File: config.mk
export PLATFORM = asap7
export DESIGN_NAME = timer_prescaler_mc
export DESIGN_NICKNAME = d
export VERILOG_FILES = /design/src/rtl/timer_prescaler_mc.sv
export SDC_FILE = /design/constraint.sdc
export NUM_CORES = 1
export LEC_CHECK = 0
export ABC_AREA = 0
export BUFFER_PORTS_ARGS = -buffer_cell BUFx2_ASAP7_75t_R
export CAP_MARGIN = 5
export CELL_PAD_IN_SITES_DETAIL_PLACEMENT = 2
export CELL_PAD_IN_SITES_GLOBAL_PLACEMENT = 2
export CORE_UTILIZATION = 41
export CORNER = WC
export DETAILED_ROUTE_END_ITERATION = 16
export GPL_ROUTABILITY_DRIVEN = 0
export PLACE_DENSITY_LB_ADDON = 0.08
export SLEW_MARGIN = 20
export SYNTH_ARGS = -nofsm -noshare
export SYNTH_HDL_FRONTEND = slang
export SYNTH_SLANG_ARGS = --single-unit
File: constraint.sdc
# times in ps, capacitances in fF
create_clock -name clk -period 620 [get_ports clk]
set_input_delay 93 -clock clk [delete_from_list [all_inputs] [get_ports clk]]
set_output_delay 93 -clock clk [all_outputs]
set_load 1 [all_outputs]
File: src/rtl/timer_prescaler_mc.sv
// rtl/timer_prescaler_mc.sv - multi-channel double-buffered prescaler emitting one-cycle ticks
// Optional cnt_o readback port is built when PRESCALER_CNT_OUT_EN is defined.
module timer_prescaler_mc #(
  parameter int NUM_CH = 4,
  parameter int PSC_W  = 16
) (
  input  logic                    clk,
  input  logic                    aresetn_i,
  input  logic [NUM_CH-1:0]       cce_i,
  input  logic [NUM_CH-1:0]       mode_i,
  input  logic [NUM_CH-1:0]       event_i,
  input  logic [NUM_CH-1:0]       ug_i,
  input  logic [NUM_CH*PSC_W-1:0] psc_i,
  output logic [NUM_CH-1:0]       tick_o
`ifdef PRESCALER_CNT_OUT_EN
  ,
  output logic [NUM_CH*PSC_W-1:0] cnt_o
`endif
);

  for (genvar n = 0; n < NUM_CH; n++) begin : g_ch
    logic [PSC_W-1:0] cnt;
    logic [PSC_W-1:0] psc_sh;
    logic [PSC_W-1:0] psc_new;
    logic             tick;
    logic             cnt_ev;
    logic             wrap;

    assign psc_new = psc_i[n*PSC_W +: PSC_W];
    assign cnt_ev  = cce_i[n] & (mode_i[n] ? event_i[n] : 1'b1);
    // cnt never passes psc_sh, so the compare alone bounds the counter
    assign wrap    = cnt_ev & (cnt == psc_sh);

    always_ff @(posedge clk or negedge aresetn_i) begin
      if (!aresetn_i) begin
        cnt    <= '0;
        psc_sh <= '0;
        tick   <= 1'b0;
      end else if (!cce_i[n] || ug_i[n]) begin
        // disabled or forced update: shadow follows preload, any pending wrap is dropped
        cnt    <= '0;
        psc_sh <= psc_new;
        tick   <= 1'b0;
      end else if (wrap) begin
        cnt    <= '0;
        psc_sh <= psc_new;
        tick   <= 1'b1;
      end else begin
        if (cnt_ev) cnt <= cnt + PSC_W'(1);
        tick <= 1'b0;
      end
    end

    assign tick_o[n] = tick;
`ifdef PRESCALER_CNT_OUT_EN
    assign cnt_o[n*PSC_W +: PSC_W] = cnt;
`endif
  end

endmodule

==> results of run 1 <==
Yosys cell counts, types with 11 or more instances:
master	count
OR2x2	18
OAI21x1	28
NAND2x1	28
OR3x1	32
AO22x1	29
NOR2x1	26
AO21x1	42
OAI22x1	11
AND2x2	19
AND3x1	67
INVx1	82
BUFx2	31
XOR2x2	30
OR4x1	26
XNOR2x2	19
OA211x2	24
DFFASRHQNx1	132
stage by stage:
step,utilization,cells,hold slack (ps),total power (W)
4_1_cts,0.501,1094,0.0955,0.000421
2_1_floorplan,-,834,64.8,0.000192
3_3_place_gp,0.464,1004,109,0.000208
3_5_place_dp,0.464,1004,114,0.000209
6_report,0.503,1103,6.76,0.000418
5_1_grt,0.503,1103,4.05,0.000432
registers in the layout, indices dropped and copies added, names as in the netlist:
| signal | cells |
|---|---|
| g_ch.tick | 4 |
| g_ch.psc_sh | 64 |
| g_ch.cnt | 64 |
worst max-delay path: stages (launching register included):
cell and delay (ps):
DFFASRHQNx1 120, XOR2x2 56, OR4x1 63, OR4x1 61, OR4x1 72, OAI21x1 97, AO21x2 66
per-layer routing:
metal  routed length (um)  track usage  vias up
M1                      -            -     2847
M2                    959        0.208     4338
M3                   1310        0.201      280
M4                    122       0.0230       70
M5                     63       0.0214        0
M6                      0            0        0
M7                      0            0        -
layout make-up:
class / instances / area [um^2]
clock buffer: 21 / 4.16
inverter: 82 / 3.59
tie: 132 / 5.77
multi-input combinational: 446 / 48.2
sequential: 132 / 50.0
tap: 118 / 3.44
timing repair buffer: 161 / 11.9
fill: 1699 / 126
clock inverter: 11 / 1.11
logic make-up after synthesis:
logic type	synth area share
and+or+nand+nor	0.200
DFF	0.476
xor gates and xnor gates	0.0747
buffers and inverters	0.0659
other	0.000416
AOI/OAI and AO/OA	0.183
power by group through the flow:
stage	Clock, W	Combinational, W	Sequential, W
after floorplan	0	0.0000412	0.000151
after global placement	0	0.0000555	0.000152
after detailed placement	0	0.0000564	0.000152
after CTS	0.000209	0.0000617	0.000150
after global routing	0.000215	0.0000663	0.000150
final	0.000207	0.0000625	0.000149
worst max path at each step:
stage	start	cells after the start	slack [ps]	endpoint
after floorplan	g_ch[1].cnt[0]	8	94	g_ch[1].psc_sh[10]
final	g_ch[1].cnt[0]	6	51	g_ch[1].psc_sh[13]
after global routing	g_ch[1].cnt[0]	6	35	g_ch[1].psc_sh[13]
after detailed placement	g_ch[1].cnt[0]	6	59	g_ch[1].psc_sh[13]
after CTS	g_ch[1].cnt[0]	6	50	g_ch[1].psc_sh[13]
after global placement	g_ch[1].cnt[0]	6	72	g_ch[1].psc_sh[7]
what timing repair did:
item	4_1_cts	5_1_grt
endpoints found under the setup margin	0	0
endpoints found under the hold margin	58	9
setup buffers	0	0
hold buffers	58	9
==> results.yml, run 1 <==
layout:
  layout_common_cells: "157 x BUFx2, 132 x DFFASRHQNx1, 132 x TIEHIx1, 82 x INVx1, 67 x AND3x1"
  nNetsFinal: 1054
  layout_commonest_cell: "BUFx2"
  fin_area_um2: 128
  area_delta_synth_final_pct: 21.9
  antenna_cells: 0
  drive_gt1_frac: 0.324
cts:
  clockBufferDepth: 2
  numCtsBuffers: 17
  insertion_delay_ps: 125
  root_buffer: "BUFx4"
  cts_sinks: 132
  h-tree-depth: 4
  path_clk_slew_ps: 24
  post_cts_resized: 0
  cts_tree: "done"
timing:
  finClkSkew_ps: 9.56
  fin_tns_setup_ps: 0
  hold_viol: 0
  worst_slack_ps: 51.1
  clock.fmax_ghz: 1.76
  grt_setup_unrepaired: "false"
  maxSlewHeadroom: 0.353
  period_share: 0.918
  setup_violations: 0
  drv_slew: 0
  tightest_slew_ps: 207
  period_minus_slack_ps: 569
power_and_ir_drop:
  power.internal_w: 0.000290
  p_leak_nw: 1210
  p_per_area_nw_per_um2: 3260
  p_clk_frac: 0.494
  p_comb_frac: 0.149
  seqPwrFrac: 0.357
  p_sw_frac: 0.303
  peakVddDrop_mv: 1.55
  p_sw_w: 0.000127
critical_path:
  critPathLaunchType: "register"
  cp-end-kind: "register"
  reg2regPathDepth: 6
  required_ps: 710
  rrSetupSlack_ps: 51
  path_max_fanout: 17
  r2r-start: "g_ch[1].cnt[0]"
  cp.arrival_ps: 659
  crit_type: "register to register"
  r2r_end: "g_ch[1].psc_sh[13]"
synthesis:
  seq_area_frac_synth: 0.476
  yosys-top-cells-area: "DFFASRHQNx1 48%, AND3x1 5.6%, XOR2x2 4.6%"
  synth_seq_cells: 132
  syn_area_per_cell_um2: 0.150
  yosysTopAreaCellShare: 0.476
  yosysWarnings: 1
  async_reset_ff_frac: 1.00
  synth_top_area_cell: "DFFASRHQNx1"
  ys.flop_type: "DFFASRHQNx1"
  synth_cell_type_count: 34
  synthCells: 703
  netlist_area_um2: 105
placement:
  io_buffers: 85
  placedInstanceArea_um2: 118
  hpwl_um: 1770
  pre_cts_slack_ps: 58.9
detailed_routing:
  vias_per_cell: 6.83
  dr.first_iter.drc_count: 170
  num_vias: 7535
  drc_errors: 0
  post_drt_wl_per_cell_um: 2.23
  ant_nets: 0
  detail_route.first_pass.iterations: 6
  wirelength_um: 2460
hold_path:
  hold_path_class: "input port to register"
  min_delay_worst_endpoint: "g_ch[3].tick"
  hold_depth: 4
  worstHoldStart: "ug_i[3]"
grt:
  grt_max_degree: 66
  grt_util_all_layers: 0.0931
  gr-total-overflow: 0
  grt_first_pass_wirelength_um: 3920
  grt_pass1_vias: 7691
floorplan:
  ios: 86
  initial_core_util: 0.413
  dieWidth_um: 18.0
  die-area_um2: 325
  die_y_um: 18.0
  core_um2: 255
  rows: 59
outcome:
  status: "finished, final reports clean"
run:
  drv_cap: 0
Note: power is estimated with default switching activity, not from simulation.
==> run 2: changes to the inputs <==
ABC_AREA = 1   (was 0)
CORE_ASPECT_RATIO = 1.75   (was unset)
==> results.yml, run 2 <==
power_and_ir_drop:
  peakVddDrop_mv: 1.77
  p_leak_nw: 1410
  fin_total_pwr_w: 0.000527
  p_per_area_nw_per_um2: 3440
detailed_routing:
  drc_errors: 0
  post_drt_wl_per_cell_um: 2.01
  dr.first_iter.drc_count: 106
  wirelength_um: 2760
  vias_per_cell: 5.98
  num_vias: 8226
  detail_route.first_pass.iterations: 4
  ant_nets: 0
layout:
  seqCellArea_um2: 50.0
  multi_input_area_um2: 70.1
  nNetsFinal: 1273
  largest_registers: "g_ch.cnt (64), g_ch.psc_sh (64), g_ch.tick (4)"
  drive_gt1_frac: 0.245
  fin_area_um2: 153
  fillerInstances: 2179
  antenna_cells: 0
  layout_commonest_cell: "NAND2x1"
  area_delta_synth_final_pct: 17.3
  layout_common_cells: "172 x NAND2x1, 157 x INVx1, 132 x DFFASRHQNx1, 132 x TIEHIx1, 106 x BUFx2"
synthesis:
  yosys-top-cells-area: "DFFASRHQNx1 38%, NAND2x1 12%, NOR2x1 7.0%"
  yosysWarnings: 1
  netlist_area_um2: 131
  ys.flop_type: "DFFASRHQNx1"
  synth_common_cells: "172 x NAND2x1, 157 x INVx1, 132 x DFFASRHQNx1, 104 x NOR2x1, 47 x AND2x2"
  synth_top_area_cell: "DFFASRHQNx1"
  seq_area_frac_synth: 0.383
  syn_area_per_cell_um2: 0.135
  yosysMostFrequentCell: "NAND2x1"
  synth_cell_type_count: 39
  synth_seq_cells: 132
  async_reset_ff_frac: 1.00
  yosysTopAreaCellShare: 0.383
  synthCells: 967
cts:
  root_buffer: "BUFx8"
  numCtsBuffers: 17
  cts_sinks: 132
  clockBufferDepth: 2
  holdBufCountCts: 1
  post_cts_resized: 0
  insertion_delay_ps: 114
  h-tree-depth: 4
  cts_setup_buffers: 0
  path_clk_slew_ps: 18
  cts_tree: "done"
timing:
  clock.fmax_ghz: 1.90
  hold_viol: 0
  setup_violations: 0
  maxSlewHeadroom: 0.272
  worst_slack_ps: 94.2
  fin_tns_setup_ps: 0
  drv_slew: 0
  period_share: 0.848
  grt_setup_unrepaired: "false"
  period_minus_slack_ps: 526
  holdWs_ps: 5.62
  finClkSkew_ps: 8.69
  tightest_slew_ps: 233
placement:
  pre_cts_slack_ps: 105
  io_buffers: 85
  placedInstanceArea_um2: 146
  hpwl_um: 2190
critical_path:
  crit_chain: "XNOR2x2, NAND2x1, NOR2x1, NAND2x1, NOR2x1, AOI21x1, BUFx2, AND3x1"
  cp_slowest_stage_delay_ps: 118
  cp-end-kind: "register"
  path_max_fanout: 15
  crit_type: "register to register"
  crit_slowest_cell: "DFFASRHQNx1"
  path_buf_inv: 1
  critPathLaunchType: "register"
  required_ps: 696
  rrSetupSlack_ps: 94
  critical_path.top_delay_family: "simple AND/OR/NAND/NOR gates"
  cp.arrival_ps: 602
floorplan:
  die_y_um: 25.6
  dieWidth_um: 15.5
  core_um2: 316
  initial_core_util: 0.414
  die-area_um2: 397
  rows: 87
  ios: 86
run:
  drv_cap: 0
grt:
  grt_pass1_vias: 8689
  grt_util_all_layers: 0.0884
  gr-total-overflow: 0
  grt_max_degree: 72
  grt_first_pass_wirelength_um: 4420
outcome:
  status: "finished, final reports clean"
hold_path:
  hold_path_class: "input port to register"
## run 2: cell families after synthesis
family,synth area share
buf+inv,0.0797
simple gates,0.347
flops,0.383
xor+xnor,0.0877
other cells,0.000335
compound gates,0.102
## run 2: path summary, 6_finish.rpt
path | start | end | cells after the start
worst max-delay path | g_ch[2].cnt[3] | g_ch[2].cnt[5] | 8
worst min-delay path | psc_i[46] | g_ch[2].psc_sh[14] | 3
worst max register to register | g_ch[2].cnt[3] | g_ch[2].cnt[5] | 8
worst min register to register | g_ch[3].psc_sh[7] | g_ch[3].psc_sh[7] | 2
max in group asynchronous | aresetn_i | g_ch[0].cnt[8] | 3
min in group asynchronous | aresetn_i | g_ch[0].psc_sh[13] | 2
## run 2: layout make-up
type | instances | share of cell area
clock inverter | 2 | 0.00105
inverter | 164 | 0.0476
tap | 174 | 0.0331
multi-input combinational | 638 | 0.458
tie | 132 | 0.0377
clock buffer | 28 | 0.0443
timing repair buffer | 106 | 0.0521
sequential | 132 | 0.327
## run 2: per-layer routing
metal | GRT usage | up-vias | routed length (um)
M5 | 0.0222 | 0 | 58
M2 | 0.165 | 4698 | 972
M7 | 0 | - | 0
M3 | 0.216 | 195 | 1630
M6 | 0 | 0 | 0
M4 | 0.0213 | 53 | 106
M1 | - | 3280 | -
## run 2: power by group
group | internal (W) | switching, W
Combinational | 0.0000433 | 0.0000550
Clock | 0.000178 | 0.0000862
Sequential | 0.000149 | 0.0000143
## run 2: worst min-delay path, delay by kind of cell
family                 cells  cell delay, ps
buffers and inverters      2              36
AO/OA/AOI/OAI              1              13
## run 2: stage by stage
step           utilization  cells
2_1_floorplan            -   1098
3_3_place_gp         0.463   1345
3_5_place_dp         0.463   1345
4_1_cts              0.485   1376
5_1_grt              0.485   1376
6_report             0.485   1376
==> run 3: changes to the inputs <==
clock period = 500 ps   (was 620 ps; I/O delays follow)
==> results.yml, run 3 (same netlist as run 2, synthesis figures left out) <==
floorplan:
  die_y_um: 25.6
  initial_core_util: 0.414
  rows: 87
  core_um2: 316
  die-area_um2: 397
  dieWidth_um: 15.5
  ios: 86
layout:
  drive_gt1_frac: 0.310
  layout_common_cells: "214 x BUFx2, 172 x NAND2x1, 157 x INVx1, 132 x DFFASRHQNx1, 132 x TIEHIx1"
  fin_util: 0.511
  layout_commonest_cell: "BUFx2"
  antenna_cells: 0
  area_delta_synth_final_pct: 23.6
  nNetsFinal: 1386
  largest_registers: "g_ch.cnt (64), g_ch.psc_sh (64), g_ch.tick (4)"
cts:
  path_clk_slew_ps: 18
  post_cts_resized: 0
  cts_sinks: 132
  root_buffer: "BUFx8"
  insertion_delay_ps: 115
  cts_tree: "done"
  clockBufferDepth: 2
  numCtsBuffers: 17
  h-tree-depth: 4
detailed_routing:
  num_vias: 8871
  wirelength_um: 2980
  m4_length_um: 114
  post_drt_wl_per_cell_um: 2.00
  detail_route.first_pass.iterations: 4
  routedLengthm2_um: 1020
  drc_errors: 0
  vias_per_cell: 5.96
  ant_nets: 0
  dr.first_iter.drc_count: 126
  wl_m3_um: 1770
power_and_ir_drop:
  p_clk_frac: 0.487
  p_sw_w: 0.000198
  power.internal_w: 0.000457
  peakVddDrop_mv: 2.05
  seqPwrFrac: 0.305
  p_comb_frac: 0.208
  p_leak_nw: 1540
  fin_total_pwr_w: 0.000657
  p_sw_frac: 0.302
  p_per_area_nw_per_um2: 4070
run:
  drv_cap: 0
critical_path:
  critPathLaunchType: "register"
  r2r_end: "g_ch[3].cnt[12]"
  r2r-start: "g_ch[3].cnt[0]"
  crit_type: "register to register"
  path_max_fanout: 7
  rrSetupSlack_ps: 19
  reg2regPathDepth: 8
  cp.arrival_ps: 558
  required_ps: 577
  cp-end-kind: "register"
timing:
  grt_setup_unrepaired: "false"
  maxSlewHeadroom: 0.237
  period_minus_slack_ps: 481
  holdWs_ps: 2.40
  hold_viol: 0
  fin_tns_setup_ps: 0
  finClkSkew_ps: 9.28
  setup_violations: 0
  period_share: 0.962
  tightest_slew_ps: 244
  drv_slew: 0
  clock.fmax_ghz: 2.08
placement:
  io_buffers: 85
  hpwl_um: 2280
outcome:
  status: "finished, final reports clean"
grt:
  grt_max_degree: 76
  grt_util_all_layers: 0.0946
  grt_first_pass_wirelength_um: 4710
  grt_pass1_vias: 9433
  gr-total-overflow: 0
hold_path:
  hold_path_class: "input port to asynchronous set/reset pin"
[run 3: cell types whose count changed in the layout (fill, tap and decap cells not counted), sizes merged]
cell  previous run  this run
INV            166       167
BUF            134       245
[run 3: stage by stage]
stage               setup slack [ps]  std cells  cell area, um^2
floorplan                       43.4       1098              136
global placement                28.9       1389              150
detailed placement              16.2       1389              150
CTS                             11.8       1486              161
global route                    4.42       1488              161
finish                          19.1       1488              161
[run 3: cell type report]
class,count,area [um^2]
clock buffers,26,6.40
multi-input cells,638,70.1
well taps,174,5.07
tie cells,132,5.77
clock inverters,3,0.248
fillers,2256,154
flip-flops and latches,132,50.0
inverters,164,7.29
repair buffers,219,16.4
[run 3: repair_timing]
item                                   CTS  global route
hold buffers                            68             0
setup buffers                            0             2
endpoints found under the hold margin   95             0
setup endpoints to repair                0             1
[run 3: power groups by stage]
stage	registers (W)	clock network (W)	logic, W
floorplan	0.000199	0	0.000103
global placement	0.000204	0	0.000126
detailed placement	0.000204	0	0.000127
CTS	0.000201	0.000325	0.000134
global route	0.000202	0.000334	0.000144
finish	0.000201	0.000320	0.000136
[run 3: routing by layer]
layer,track usage,share of wire,up-vias
M1,-,-,3497
M2,0.171,0.34,5066
M3,0.237,0.60,246
M4,0.0200,0.038,62
M5,0.0234,0.024,0
M6,0,0,0
M7,0,0,-
[run 3: worst max-delay path by stage]
stage                     from              end  slack [ps]  cells past startpoint
2_1_floorplan  g_ch[0].cnt[14]   g_ch[0].cnt[9]          43                     10
3_3_place_gp    g_ch[3].cnt[0]  g_ch[3].cnt[12]          29                      8
3_5_place_dp    g_ch[3].cnt[0]  g_ch[3].cnt[12]          16                      8
4_1_cts         g_ch[3].cnt[0]  g_ch[3].cnt[12]          12                      8
5_1_grt         g_ch[3].cnt[0]  g_ch[3].cnt[12]           4                      8
6_report        g_ch[3].cnt[0]  g_ch[3].cnt[12]          19                      8
[run 3: worst max-delay path, stage by stage, from the launching register on]
cell,delay (ps)
DFFASRHQNx1,112
BUFx2,50
NOR2x1,31
AND3x1,69
NAND2x2,33
NOR2x2,44
NAND3x1,36
NAND2x1,24
AND3x2,44
